<file path="src/rtl/spart_pkg.sv">
// ============================================================================
// Module   : spart_pkg
// Purpose  : Shared types, default constants and helpers for the SPART receiver.
// Revision : 1.0 - initial release
// ============================================================================
`default_nettype none

package spart_pkg;

    localparam int SPART_OVERSAMPLE = 16;
    localparam int SPART_DATA_BITS  = 8;

    typedef enum logic [2:0] {
        IDLE  = 3'd0,
        START = 3'd1,
        DATA  = 3'd2,
        STOP  = 3'd3,
        BREAK = 3'd4
    } rx_state_t;

    function automatic logic majority3(input logic a, input logic b, input logic c);
        return (a & b) | (a & c) | (b & c);
    endfunction

endpackage

`default_nettype wire

</file>
<file path="src/rtl/spart_rx_if.sv">
// ============================================================================
// Module   : spart_rx_if
// Purpose  : CPU-side receive buffer signals between spart_rx and the SPART top.
// Revision : 1.0 - initial release
// ============================================================================
`default_nettype none

interface spart_rx_if
    import spart_pkg::*;
#(
    parameter int DATA_BITS = SPART_DATA_BITS
);
    logic                 rd_strobe;
    logic [DATA_BITS-1:0] data;
    logic                 rda;
    logic                 frame_err;
    logic                 overrun;

    modport master (
        output rd_strobe,
        input  data,
        input  rda,
        input  frame_err,
        input  overrun
    );

    modport slave (
        input  rd_strobe,
        output data,
        output rda,
        output frame_err,
        output overrun
    );
endinterface

`default_nettype wire

</file>
<file path="src/rtl/spart_sync2.sv">
// ============================================================================
// Module   : spart_sync2
// Purpose  : Two-flop synchroniser with a parameterised reset value.
// Revision : 1.0 - initial release
// ============================================================================
`default_nettype none

module spart_sync2 #(
    parameter logic RESET_VAL = 1'b0
) (
    input  wire logic clk,
    input  wire logic rst,
    input  wire logic d,
    output logic      q
);
    logic [1:0] r_sync;

    always_ff @(posedge clk or negedge rst) begin
        if (!rst) begin
            r_sync <= {2{RESET_VAL}};
        end else begin
            r_sync <= {r_sync[0], d};
        end
    end

    assign q = r_sync[1];
endmodule

`default_nettype wire

</file>
<file path="src/rtl/spart_rx.sv">
// ============================================================================
// Module   : spart_rx
// Purpose  : SPART receiver, 8N1 deserialiser on a 16x oversample tick.
//            Optional SPART_RX_MAJORITY_EN: 2-of-3 majority at every sample point.
// Revision : 1.0 - initial release
// ============================================================================
`default_nettype none

module spart_rx
    import spart_pkg::*;
#(
    parameter int DATA_BITS  = SPART_DATA_BITS,
    parameter int OVERSAMPLE = SPART_OVERSAMPLE,
    parameter int MID        = OVERSAMPLE / 2
) (
    input  wire logic   clk,
    input  wire logic   rst,
    input  wire logic   r_enable,
    input  wire logic   rxd,
    spart_rx_if.slave   bus
);
    localparam int TW = $clog2(OVERSAMPLE);
    localparam int BW = $clog2(DATA_BITS + 1);

    localparam logic [TW-1:0] c_tick_last = TW'(OVERSAMPLE - 1);
    localparam logic [BW-1:0] c_bits_last = BW'(DATA_BITS - 1);
`ifdef SPART_RX_MAJORITY_EN
    // Decision one tick later so the three-sample window straddles the midpoint.
    localparam logic [TW-1:0] c_start_last = TW'(MID);
`else
    localparam logic [TW-1:0] c_start_last = TW'(MID - 1);
`endif

    logic                 w_rxs;
    logic                 w_sample;
    rx_state_t            r_state, w_state_next;
    logic [TW-1:0]        r_tick, w_tick_next;
    logic [BW-1:0]        r_bit, w_bit_next;
    logic [DATA_BITS-1:0] r_shift, w_shift_next;
    logic [DATA_BITS-1:0] r_data;
    logic                 r_rda, r_ferr, r_ovr;
    logic                 w_commit, w_ferr_set;

    spart_sync2 #(.RESET_VAL(1'b1)) u_sync_rxd (
        .clk (clk),
        .rst (rst),
        .d   (rxd),
        .q   (w_rxs)
    );

`ifdef SPART_RX_MAJORITY_EN
    logic [1:0] r_hist;

    always_ff @(posedge clk or negedge rst) begin
        if (!rst) begin
            r_hist <= 2'b11;
        end else if (r_enable) begin
            r_hist <= {r_hist[0], w_rxs};
        end
    end

    assign w_sample = majority3(r_hist[1], r_hist[0], w_rxs);
`else
    assign w_sample = w_rxs;
`endif

    always_comb begin
        w_state_next = r_state;
        w_tick_next  = r_tick;
        w_bit_next   = r_bit;
        w_shift_next = r_shift;
        w_commit     = 1'b0;
        w_ferr_set   = 1'b0;
        if (r_enable) begin
            case (r_state)
                IDLE: begin
                    if (!w_rxs) begin
                        w_state_next = START;
                        w_tick_next  = '0;
                    end
                end
                START: begin
                    if (r_tick == c_start_last) begin
                        if (w_sample) begin
                            w_state_next = IDLE;
                        end else begin
                            w_state_next = DATA;
                            w_tick_next  = '0;
                            w_bit_next   = '0;
                        end
                    end else begin
                        w_tick_next = r_tick + TW'(1);
                    end
                end
                DATA: begin
                    if (r_tick == c_tick_last) begin
                        w_tick_next  = '0;
                        w_shift_next = {w_sample, r_shift[DATA_BITS-1:1]};
                        w_bit_next   = r_bit + BW'(1);
                        if (r_bit == c_bits_last) begin
                            w_state_next = STOP;
                        end
                    end else begin
                        w_tick_next = r_tick + TW'(1);
                    end
                end
                STOP: begin
                    if (r_tick == c_tick_last) begin
                        w_tick_next = '0;
                        if (w_sample) begin
                            w_commit     = 1'b1;
                            w_state_next = IDLE;
                        end else begin
                            w_ferr_set   = 1'b1;
                            w_state_next = BREAK;
                        end
                    end else begin
                        w_tick_next = r_tick + TW'(1);
                    end
                end
                BREAK: begin
                    // Hold here until the line recovers so a stuck-low line cannot re-trigger.
                    if (w_rxs) begin
                        w_state_next = IDLE;
                    end
                end
                default: w_state_next = IDLE;
            endcase
        end
    end

    always_ff @(posedge clk or negedge rst) begin
        if (!rst) begin
            r_state <= IDLE;
            r_tick  <= '0;
            r_bit   <= '0;
            r_shift <= '0;
            r_data  <= '0;
            r_rda   <= 1'b0;
            r_ferr  <= 1'b0;
            r_ovr   <= 1'b0;
        end else begin
            r_state <= w_state_next;
            r_tick  <= w_tick_next;
            r_bit   <= w_bit_next;
            r_shift <= w_shift_next;
            if (w_commit) begin
                r_data <= r_shift;
            end
            // A read on the commit clock consumes the old byte, so no overrun.
            r_rda  <= w_commit | (r_rda & ~bus.rd_strobe);
            r_ferr <= w_ferr_set | (r_ferr & ~bus.rd_strobe);
            r_ovr  <= (w_commit & r_rda & ~bus.rd_strobe) | (r_ovr & ~bus.rd_strobe);
        end
    end

    assign bus.data      = r_data;
    assign bus.rda       = r_rda;
    assign bus.frame_err = r_ferr;
    assign bus.overrun   = r_ovr;
endmodule

`default_nettype wire

</file>
<file path="src/flat_wrapper.sv">
// flat-port wrapper written by rule: the top's interface ports become plain ports
module spart_rx_flat import spart_pkg::*;
#(
    parameter int DATA_BITS  = SPART_DATA_BITS,
    parameter int OVERSAMPLE = SPART_OVERSAMPLE,
    parameter int MID        = OVERSAMPLE / 2
)
  (clk, rst, r_enable, rxd, bus_rd_strobe, bus_data, bus_rda, bus_frame_err, bus_overrun);
  spart_rx_if #(.DATA_BITS(DATA_BITS)) bus_i ();
  input  wire logic clk;
  input  wire logic rst;
  input  wire logic r_enable;
  input  wire logic rxd;
  input wire logic [$bits(bus_i.rd_strobe)-1:0] bus_rd_strobe;
  output wire logic [$bits(bus_i.data)-1:0] bus_data;
  output wire logic [$bits(bus_i.rda)-1:0] bus_rda;
  output wire logic [$bits(bus_i.frame_err)-1:0] bus_frame_err;
  output wire logic [$bits(bus_i.overrun)-1:0] bus_overrun;
  assign bus_i.rd_strobe = bus_rd_strobe;
  assign bus_data = bus_i.data;
  assign bus_rda = bus_i.rda;
  assign bus_frame_err = bus_i.frame_err;
  assign bus_overrun = bus_i.overrun;
  spart_rx #(.DATA_BITS(DATA_BITS), .OVERSAMPLE(OVERSAMPLE), .MID(MID)) u_core (.clk(clk), .rst(rst), .r_enable(r_enable), .rxd(rxd), .bus(bus_i));
endmodule
</file>
<file path="config.mk">
export PLATFORM = asap7
export DESIGN_NAME = spart_rx_flat
export DESIGN_NICKNAME = d
export VERILOG_FILES = /design/src/rtl/spart_pkg.sv /design/src/rtl/spart_rx_if.sv /design/src/rtl/spart_sync2.sv /design/src/rtl/spart_rx.sv /design/src/flat_wrapper.sv
export SDC_FILE = /design/constraint.sdc
export NUM_CORES = 1
export LEC_CHECK = 0
export BUFFER_PORTS_ARGS = -buffer_cell BUFx2_ASAP7_75t_R
export CAP_MARGIN = 25
export CORE_MARGIN = 0.5
export CORE_UTILIZATION = 59
export CORNER = TC
export DETAILED_ROUTE_END_ITERATION = 6
export HOLD_SLACK_MARGIN = 10.0
export PLACE_DENSITY_LB_ADDON = 0.25
export SYNTH_ARGS = -nofsm -noshare
export SYNTH_HDL_FRONTEND = slang
export SYNTH_SLANG_ARGS = --single-unit
</file>
<file path="constraint.sdc">
# times in ps, capacitances in fF
create_clock -name clk -period 290 [get_ports clk]
set_input_delay 29 -clock clk [delete_from_list [all_inputs] [get_ports clk]]
set_output_delay 29 -clock clk [all_outputs]
set_load 1 [all_outputs]
</file>
==> impl_results.md, run 1 <==
* Status: finished, final reports clean
* CP arrival at 297 ps
* Root buf cell: BUFx2
* Minimum clock period after layout at 263.4 ps
* Routed wire per std cell at 1.411 um
* Crit-path max FO at 11
* CTS tree: done
* Port-buffer cells at 15
* Register area share after synthesis at 49.79%
* Period utilization at 90.82%
* Vias in the first global route at 1504
* Worst VDD drop at 5.510 mV
* Power per cell area at 14930 mW/mm^2
* Kind of critical path: reg2reg
* Via count at 1605
* Clk_skew at 4.572 ps
* Die area at 55.15 um^2
* Largest net degree at the start of global routing at 33
* Worst EP required at 323 ps
* Critical Path Source Type: flip-flop
* Num CTS Buffers at 5
* Post-synthesis cell area at 24.36 um^2
* # DRC at 0
* ANT nets after route at 0
* Synthesized area per cell at 0.1523 um^2
* Yosys warnings at 1
* Fraction of final layout cells sized beyond drive strength 1 at 35.16%
* IO Count at 16
* Setup WS pre-CTS at 31.25 ps
* Hold Crit Class: in2async
* Total Routing Usage GR at 9.222%
* Max cap viols at 0
* PnR worst setup slack at 26.62 ps
* M2 wire length at 135 um
* Core area at 39.57 um^2
* Synth Instances at 160
* Hold Slack at 12.06 ps
* Rows at 23
* First-pass GRT wire length at 660 um
* Leakage at 19.75 nW
* Routability Congestion at 0.5043
* Worst flop-to-flop path startpoint: u_core.r_state[1]
* Worst setup EP type: flip-flop
* Final wirelength at 374 um
* Detailed Route Iter0 Violations at 18
* Clk slew on worst S/H paths at 31 ps
* HPWL Detailed at 278.2 um
* Global route overflow at 0
* M3 Wirelength at 201 um
* Yosys reg bits at 32
* Htree depth at 2
* Slew @ Worst Pin at 140.7 ps
* Slew Viols, Final at 0
* Setup TNS at 0 ps
* Endpoints failing setup at 0
* Flop-to-flop setup slack at 27 ps
* Bufs on Longest Clock Path at 2
* DR pass1 iterations at 2
* Die X at 7.426 um
* Final count of hold timing violations at 0
* Reg-to-reg endpoint: u_core.r_state[1]
* Starting Density at 61.57%
* R2R depth at 5
* Highest metal used: M5
* Worst skew pair latency at 51 ps
* RSZ-0062 raised after global routing: no
* Die Span Y at 7.426 um
* Area Overhead vs Synth at 18.79%
* WL M4 at 28 um
* Relative slew slack at 56.04%
* CTS sink count at 32
* Vias per Instance at 6.057
* Post-layout nets at 223
* FMAX at 3.797 GHz
* Synth cell types at 33
* Number of diodes at 0
## critical path, stage by stage, from the launching register on
cell and delay (ps):
DFFASRHQNx1 99, NAND2x1 26, OA21x2 29, OA31x2 31, OA211x2 43, OAI22x1 16
## where the power goes
part / switching (mW) / internal [mW] / total [mW]
clock network: 0.0430 / 0.0366 / 0.0796
registers: 0.0333 / 0.148 / 0.182
logic: 0.0862 / 0.0845 / 0.171
## per-layer routing
layer	vias up	track usage [%]
M7	-	0
M6	0	0
M5	0	2.953
M4	11	2.952
M3	92	18.82
M2	889	20.57
M1	613	-
## synth_stat cells, drive strengths merged
library cell	n	area [um^2]
AO32	1	0.1166
DFFASRHQN	32	12.13
OA22	1	0.1458
BUF	7	0.8894
AND4	1	0.1021
OR4	3	0.3208
AO21	7	0.6124
AND2	9	0.7873
OR2	6	0.6415
NAND2	17	1.487
AND3	1	0.08748
OAI22	2	0.2916
NOR2	6	0.5832
OA211	2	0.2333
XNOR2	1	0.1604
AOI211	1	0.1750
NOR3	1	0.1604
OR3	7	0.6269
OAI21	6	0.6998
OR5	1	0.1312
INV	19	0.8311
TIEHI	1	0.04374
AOI21	9	1.050
OA21	18	1.837
OA31	1	0.2187
## final cells by class
class	instances	area, um^2
tie cells	32	1.400
clock buffers	7	0.6415
multi-input cells	101	10.47
well taps	46	1.341
clock inverters	1	0.07290
fillers	200	10.63
flip-flops and latches	32	12.13
inverters	19	0.8311
repair buffers	27	2.056
## state kept, by name, indices dropped and copies added (netlist names)
signal	flops
u_core.u_sync_rxd.r_sync	2
u_core.bus.data	8
u_core.r_tick	4
u_core.bus.overrun	1
u_core.bus.frame_err	1
u_core.r_bit	4
u_core.r_state	3
u_core.r_shift	8
u_core.bus.rda	1
## kinds of logic after synthesis
family	Yosys count	share of synthesized area, %
AND/OR/NAND/NOR	52	20.23
AO/OA/AOI/OAI	48	22.08
flip-flops	32	49.79
buffers and inverters	26	7.062
XOR/XNOR	1	0.6583
other	1	0.1795
## metrics by stage
step	instance area, um^2	cells	utilization [%]	total power, mW
after floorplan	25.72	191	-	0.3304
after global placement	27.79	251	70.23	0.3487
after detailed placement	27.79	251	70.23	0.3529
after CTS	28.94	265	73.14	0.4325
after global routing	28.94	265	73.14	0.4472
final	28.94	265	73.14	0.4320
## worst max path at each step
stage | startpoint | endpoint | slack (ps) | cells past startpoint
after floorplan | u_core.r_tick[1] | u_core.r_bit[0] | 20 | 7
after global placement | u_core.r_state[1] | u_core.r_state[1] | 37 | 5
after detailed placement | u_core.r_state[1] | u_core.r_state[1] | 31 | 5
after CTS | u_core.r_state[1] | u_core.r_state[1] | 29 | 5
after global routing | u_core.r_state[1] | u_core.r_state[1] | 21 | 5
final | u_core.r_state[1] | u_core.r_state[1] | 27 | 5
## placed cells by master (no fill, tap or decap), types with 2 or more instances in the layout
master       instances
BUFx3                6
OAI21x1              6
AND2x2               9
DFFASRHQNx1         32
NOR2x1               5
NAND2x1             17
INVx1               19
OR4x1                2
AOI21x1              9
AO21x1               7
OR3x1                6
TIEHIx1             32
OA211x2              2
OAI22x1              2
OA21x2              18
OR2x2                4
BUFx2               27
## timing repair
item,4_1_cts,5_1_grt
resized for setup,0,0
setup buffers,0,0
hold endpoints to repair,34,0
hold buffers,6,0
Note: power is estimated with default switching activity, not from simulation.
==> run 2, diff against run 1 <==
- CORE_ASPECT_RATIO: unset -> 1.4
- GPL_TIMING_DRIVEN: unset -> 0
==> run 2 against run 1 <==
Total power increased by 8.9%. Cell area increased by 4.9%. Global-route usage decreased by 0.11 points. Die area increased by 0.30%. Largest power group is now combinational cells.
==> impl_results.md, run 2 (synthesis results as in run 1) <==
* Routability Congestion at 0.5146 (+2.0%)
* Crit-path max FO at 10 (-1)
* Kind of critical path: reg2reg
* Total Routing Usage GR at 9.109% (-0.11 points)
* Post-cts sizing count at 0 (unchanged)
* Worst setup EP type: flip-flop
* Worst skew pair latency at 51 ps (about the same)
* Routed wire per std cell at 1.351 um (-4.3%)
* Rows at 28 (+22%)
* Hold Crit Class: in2async
* Clk slew on worst S/H paths at 29 ps (about the same)
* Status: finished, final reports clean
* Bufs on Longest Clock Path at 2 (unchanged)
* Setup TNS at 0 ps (unchanged)
* # DRC at 0 (unchanged)
* Die area at 55.31 um^2 (+0.30%)
* CTS tree: done
* M3 Use GR at 19.88% (+1.1 points)
* Max cap viols at 0 (unchanged)
* CP arrival at 320 ps (+24 ps)
* Vias in the first global route at 1494 (-0.66%)
* Worst path max stage delay at 66 ps (-33 ps)
* Power per cell area at 15490 mW/mm^2 (+3.8%)
* Post-layout nets at 230 (+3.1%)
* Area Overhead vs Synth at 24.60%
* ANT nets after route at 0 (unchanged)
* Commonest non-fill, non-tap cells in the layout: DFFASRHQNx1 (32), TIEHIx1 (32), BUFx2 (29), INVx1 (19), OA21x2 (18)
* Die Span Y at 8.602 um (+16%)
* Via count at 1590 (-0.93%)
* Critical Path, Cell by Cell: BUFx6f, OR3x1, OR3x2, OR2x6, BUFx12f, NAND2x1, OA21x2
* Port-buffer cells at 15 (unchanged)
* Global route overflow at 0 (unchanged)
* Root buf cell: BUFx2
* Final wirelength at 381 um (+1.9%)
* Hold Slack at 11.37 ps (-0.6919 ps)
* Slowest CP cell: DFFASRHQNx1
* GR peak layer: M3
* CTS sink count at 32 (unchanged)
* Leakage at 21.91 nW (+11%)
* Clk_skew at 4.735 ps (+0.1634 ps)
* Critical Path Source Type: flip-flop
* Slew @ Worst Pin at 145.3 ps (+4.573 ps)
* Worst VDD drop at 4.711 mV (-14%)
* Slew Viols, Final at 0 (unchanged)
* Fill count at 200 (unchanged)
* Grt M2 use at 17.85% (-2.7 points)
* Vias per Instance at 5.638 (-6.9%)
* Worst EP required at 326 ps (+3 ps)
* Relative slew slack at 54.61% (-1.4 points)
* First-pass GRT wire length at 643 um (-2.6%)
* Fraction of final layout cells sized beyond drive strength 1 at 37.17% (+2.0 points)
* Tot Pwr at 0.4702 mW (+8.9%)
* Largest net degree at the start of global routing at 33 (unchanged)
* Final count of hold timing violations at 0 (unchanged)
* Minimum clock period after layout at 284.6 ps (+21.23 ps)
* Detailed Route Iter0 Violations at 29 (+11)
* IO Count at 16 (unchanged)
* Num CTS Buffers at 5 (unchanged)
* Number of diodes at 0 (unchanged)
* DR pass1 iterations at 4 (+2)
* Period utilization at 98.14% (+7.3 points)
* Global routing usage on M4 at 3.272% (+0.32 points)
* Core area at 40.42 um^2 (+2.1%)
* Starting Density at 60.28% (-1.3 points)
* Endpoints failing setup at 0 (unchanged)
* Die X at 6.430 um (-13%)
* RSZ-0062 raised after global routing: no
* HPWL Detailed at 279.3 um (+0.40%)
* Htree depth at 2 (unchanged)
* FMAX at 3.514 GHz (-7.5%)
-- run 2: final cells by class --
type	count	area [um^2]	area share (%)
plain buffers	7	0.8894	2.930
clock buffers	8	0.9477	3.122
inverters	19	0.8311	2.738
multi-input cells	101	10.47	34.49
flip-flops and latches	32	12.13	39.96
well taps	56	1.633	5.379
tie cells	32	1.400	4.611
repair buffers	27	2.056	6.772
-- run 2: routing by layer --
layer,routed length (um),vias up
M5,12,0
M2,116,884
M1,-,627
M4,25,15
M6,0,0
M3,226,64
M7,0,-
-- run 2: path summary, 6_finish.rpt --
kind / startpoint / endpoint / slack [ps] / cells past startpoint
worst max register to register: u_core.r_tick[0] / u_core.r_shift[7] / 5 / 7
worst min register to register: u_core.u_sync_rxd.r_sync[0] / u_core.u_sync_rxd.r_sync[1] / 47 / 1
worst max-delay path: u_core.r_tick[0] / u_core.r_shift[7] / 5 / 7
min in group clk: bus_rd_strobe / u_core.bus.rda / 19 / 4
worst min-delay path: rst / u_core.bus.data[0] / 11 / 2
max in group asynchronous: rst / u_core.u_sync_rxd.r_sync[0] / 204 / 2
-- run 2: repair_timing --
| item | in CTS | in global routing |
|---|---|---|
| hold buffers | 6 | 0 |
| endpoints found under the setup margin | 0 | 8 |
| endpoints found under the hold margin | 34 | 0 |
| setup buffers | 0 | 6 |
-- run 2: report_power, final --
group	total [mW]	leakage [nW]	internal, mW	switching (mW)
clock	0.101	1.19	0.0577	0.0433
sequential	0.174	5.77	0.148	0.0262
combinational	0.195	15.0	0.0982	0.0966
total	0.470	21.9	0.304	0.166
-- run 2: stage by stage --
step / cell area [um^2] / util, % / setup WS, ps / instances
floorplan: 25.72 / - / 20.26 / 191
CTS: 29.83 / 73.81 / 3.067 / 276
finish: 30.36 / 75.11 / 5.386 / 282
detailed placement: 28.45 / 70.38 / 10.21 / 262
global placement: 28.45 / 70.38 / 10.83 / 262
global route: 30.36 / 75.11 / 1.083 / 282
-- run 2: worst max-delay path: cells and delay by family (launching register included) --
| family | cells | cell delay, ps |
|---|---|---|
| buf+inv | 2 | 46 |
| simple gates | 4 | 132 |
| flops | 1 | 66 |
| compound gates | 1 | 23 |
==> run 3, diff against run 2 <==
- SYNTH_HIERARCHICAL: unset -> 1
- SYNTH_MINIMUM_KEEP_SIZE: unset -> 0
- clock period: 290 -> 270 ps (I/O delays scaled with it)
==> run 3 against run 2 <==
Global-route usage is 0.057 points higher. Setup slack better by 3.0 ps. Die area is 1.7% higher. Area after synthesis is 2.0% higher. Core utilization hardly changed. Clock skew is 1.1 ps lower. Total power is 8.4% lower. Critical endpoint is now u_core/r_state[1]. Largest cell class unchanged. Highest routed layer unchanged.
==> impl_results.md, run 3 <==
* HPWL Detailed at 285.4 um (+2.2%)
* Max cap viols at 0 (unchanged)
* Global route overflow at 0 (unchanged)
* Vias in the first global route at 1561 (+4.5%)
* Num CTS Buffers at 5 (unchanged)
* Synth cell types at 31 (-6.1%)
* Critical Path Source Type: flip-flop
* Fraction of the mapped netlist area in compound gates at 20.01% (-2.1 points)
* Minimum clock period after layout at 261.6 ps (-22.98 ps)
* CTS tree: done
* Period utilization at 96.90% (-1.2 points)
* FMAX at 3.822 GHz (+8.8%)
* Top cells by count, synth: DFFASRHQNx1 (32), INVx1 (22), NAND2x1 (14)
* ANT nets after route at 0 (unchanged)
* Routed wire per std cell at 1.336 um (-1.1%)
* Power per cell area at 14050 mW/mm^2 (-9.3%)
* Clk slew on worst S/H paths at 28 ps (-2 ps)
* Synth Instances at 168 (+5.0%)
* DR pass1 iterations at 2 (-2)
* IO Count at 16 (unchanged)
* Register area share after synthesis at 48.83% (-0.96 points)
* Critical Path, Cell by Cell: BUFx6f, NAND2x2, OR2x2, BUFx6f, OA221x2, OA211x2, OAI22x1
* Post-synthesis simple-gate area fraction at 22.01% (+1.8 points)
* Final cell count without fillers at 289 (+2.5%)
* Root buf cell: BUFx2
* Die area at 56.27 um^2 (+1.7%)
* Area Overhead vs Synth at 23.42%
* XOR/XNOR Fraction of Synth Area at 0.6455% (-0.013 points)
* Post-Place Cells at 269 (+2.7%)
* CTS sink count at 32 (unchanged)
* Post-layout nets at 238 (+3.5%)
* Reg-to-reg endpoint: u_core/r_state[1]
* Flop-to-flop setup slack at 8 ps (+3 ps)
* Slew @ Worst Pin at 150.6 ps (+5.331 ps)
* Post-synth ARST share at 100.0% (unchanged)
* Final count of hold timing violations at 0 (unchanged)
* CP arrival at 295 ps (-25 ps)
* Bufs on Longest Clock Path at 2 (unchanged)
* Worst VDD drop at 4.780 mV (+1.5%)
* Top cells by area, synth: DFFASRHQNx1 (49%), AOI21x1 (5.2%), NAND2x1 (4.9%)
* Routability Congestion at 0.4858 (-5.6%)
* Largest net degree at the start of global routing at 33 (unchanged)
* # DRC at 0 (unchanged)
* First-pass GRT wire length at 656 um (+2.0%)
* Final wirelength at 386 um (+1.3%)
* RSZ-0062 raised after global routing: no
* Port-buffer cells at 15 (unchanged)
* Die X at 6.484 um (+0.84%)
* Starting Density at 60.86% (+0.58 points)
* Top cell type's share of synthesized area at 48.83% (-0.96 points)
* Adder-cell share of the synthesized area at 0% (unchanged)
* R2R depth at 7 (unchanged)
* Yosys warnings at 34 (+33)
* Slowest CP cell: DFFASRHQNx1
* Commonest non-fill, non-tap cells in the layout: DFFASRHQNx1 (32), TIEHIx1 (32), BUFx2 (27), INVx1 (22), NAND2x1 (14)
* Top_reg_cell synth: DFFASRHQNx1
* Detailed Route Iter0 Violations at 30 (+3.4%)
* Tot Pwr at 0.4309 mW (-8.4%)
* Synthesized area per cell at 0.1479 um^2 (-2.9%)
* Vias per Instance at 5.713 (+1.3%)
* Critical Path Most Common Cell: BUFx6f
* Worst EP required at 303 ps (-22 ps)
* Total Routing Usage GR at 9.166% (+0.057 points)
* Hold Slack at 9.748 ps (-1.618 ps)
* Post-synthesis cell area at 24.84 um^2 (+2.0%)
* Endpoints failing setup at 0 (unchanged)
* M3 Wirelength at 231 um (+2.2%)
* Most common cell in the synthesized netlist: DFFASRHQNx1
* WL M4 at 18 um (-28%)
* Hold Crit Class: in2async
* Post-synth top area cell: DFFASRHQNx1
* Slew Viols, Final at 0 (unchanged)
* Kind of critical path: reg2reg
* Largest family of logic cells by synthesized area: simple AND/OR/NAND/NOR gates
* Worst path max stage delay at 62 ps (-4 ps)
* Clk_skew at 3.678 ps (-1.057 ps)
* Leakage at 22.16 nW (+1.1%)
* Worst setup EP type: flip-flop
* Via count at 1651 (+3.8%)
* Yosys reg bits at 32 (unchanged)
* Die Span Y at 8.678 um (+0.88%)
* Rows at 28 (unchanged)
* Worst flop-to-flop path startpoint: u_core/r_state[2]
* Fraction of final layout cells sized beyond drive strength 1 at 35.19% (-2.0 points)
* Worst skew pair latency at 49 ps (-2 ps)
* Fin util at 75.11% (about the same)
* Crit-path max FO at 7 (-3)
* Number of diodes at 0 (unchanged)
* Htree depth at 2 (unchanged)
* Status: finished, final reports clean
* M2 wire length at 124 um (+6.9%)
* Relative slew slack at 52.94% (-1.7 points)
* Core area at 40.82 um^2 (+1.0%)
[run 3: changes by cell type in the layout (fill, tap and decap cells not counted), moves of 3 or more]
cell,delta
AND3x1,+3
BUFx3,+4
INVx1,+3
NAND2x1,-3
NOR2x1,+4
OA21x2,-6
[run 3: what timing repair did]
action / 4_1_cts / 5_1_grt
endpoints found under the hold margin: 35 / 0
endpoints found under the setup margin: 21 / 10
resized for setup: 0 / 1
pin swaps: 0 / 1
setup buffers: 2 / 5
gates cloned: 0 / 0
hold buffers: 7 / 0
[run 3: power by group]
group          switching [mW]  internal [mW]  leakage (nW)
combinational           0.102         0.0881          15.6
sequential             0.0155          0.139          5.71
clock                  0.0432         0.0435         0.819
[run 3: critical path, delay by kind of cell (launching register included)]
family                 cells  cell delay (ps)
and+or+nand+nor            2               37
AOI/OAI and AO/OA          3              102
buffers and inverters      2               43
DFF                        1               62
[run 3: logic make-up (layout without fill, tap and decap cells)]
logic type | Yosys count | count (layout)
XOR/XNOR | 1 | 1
buffers and inverters | 32 | 67
AND/OR/NAND/NOR | 57 | 57
AO/OA/AOI/OAI | 44 | 44
other | 2 | 32
flip-flops | 32 | 32
[run 3: layout make-up]
class	instances	area [um^2]
flip-flops and latches	32	12.13
multi-input cells	102	10.61
fillers	216	10.16
repair buffers	29	2.216
well taps	56	1.633
tie cells	32	1.400
inverters	24	1.108
plain buffers	7	0.8456
clock buffers	7	0.7144
[run 3: stage by stage]
| step | setup WS, ps | cell area, um^2 | setup TNS, ps |
|---|---|---|---|
| detailed placement | -9.498 | 28.88 | -90.77 |
| global placement | -7.795 | 28.88 | -65.99 |
| global route | 2.859 | 30.66 | 0 |
| CTS | 4.350 | 30.21 | 0 |
| floorplan | 3.610 | 26.16 | 0 |
| finish | 8.370 | 30.66 | 0 |
[run 3: worst max-delay path by stage]
| stage | startpoint | endpoint | slack [ps] | cells past startpoint |
|---|---|---|---|---|
| 2_1_floorplan | u_core/r_tick[0] | u_core/r_bit[1] | 4 | 5 |
| 3_3_place_gp | u_core/r_tick[0] | u_core/bus.data[7] | -8 | 5 |
| 3_5_place_dp | u_core/r_tick[0] | u_core/bus.data[6] | -9 | 5 |
| 4_1_cts | u_core/r_tick[1] | u_core/bus.data[6] | 4 | 5 |
| 5_1_grt | u_core/r_state[2] | u_core/r_state[1] | 3 | 7 |
| 6_report | u_core/r_state[2] | u_core/r_state[1] | 8 | 7 |
[run 3: routing by layer]
metal	GRT usage [%]	part of all wire, %	vias up
M1	-	-	643
M2	17.11	32	931
M3	21.31	60	61
M4	2.326	4.7	16
M5	3.458	2.8	0
M6	0	0	0
M7	0	0	-
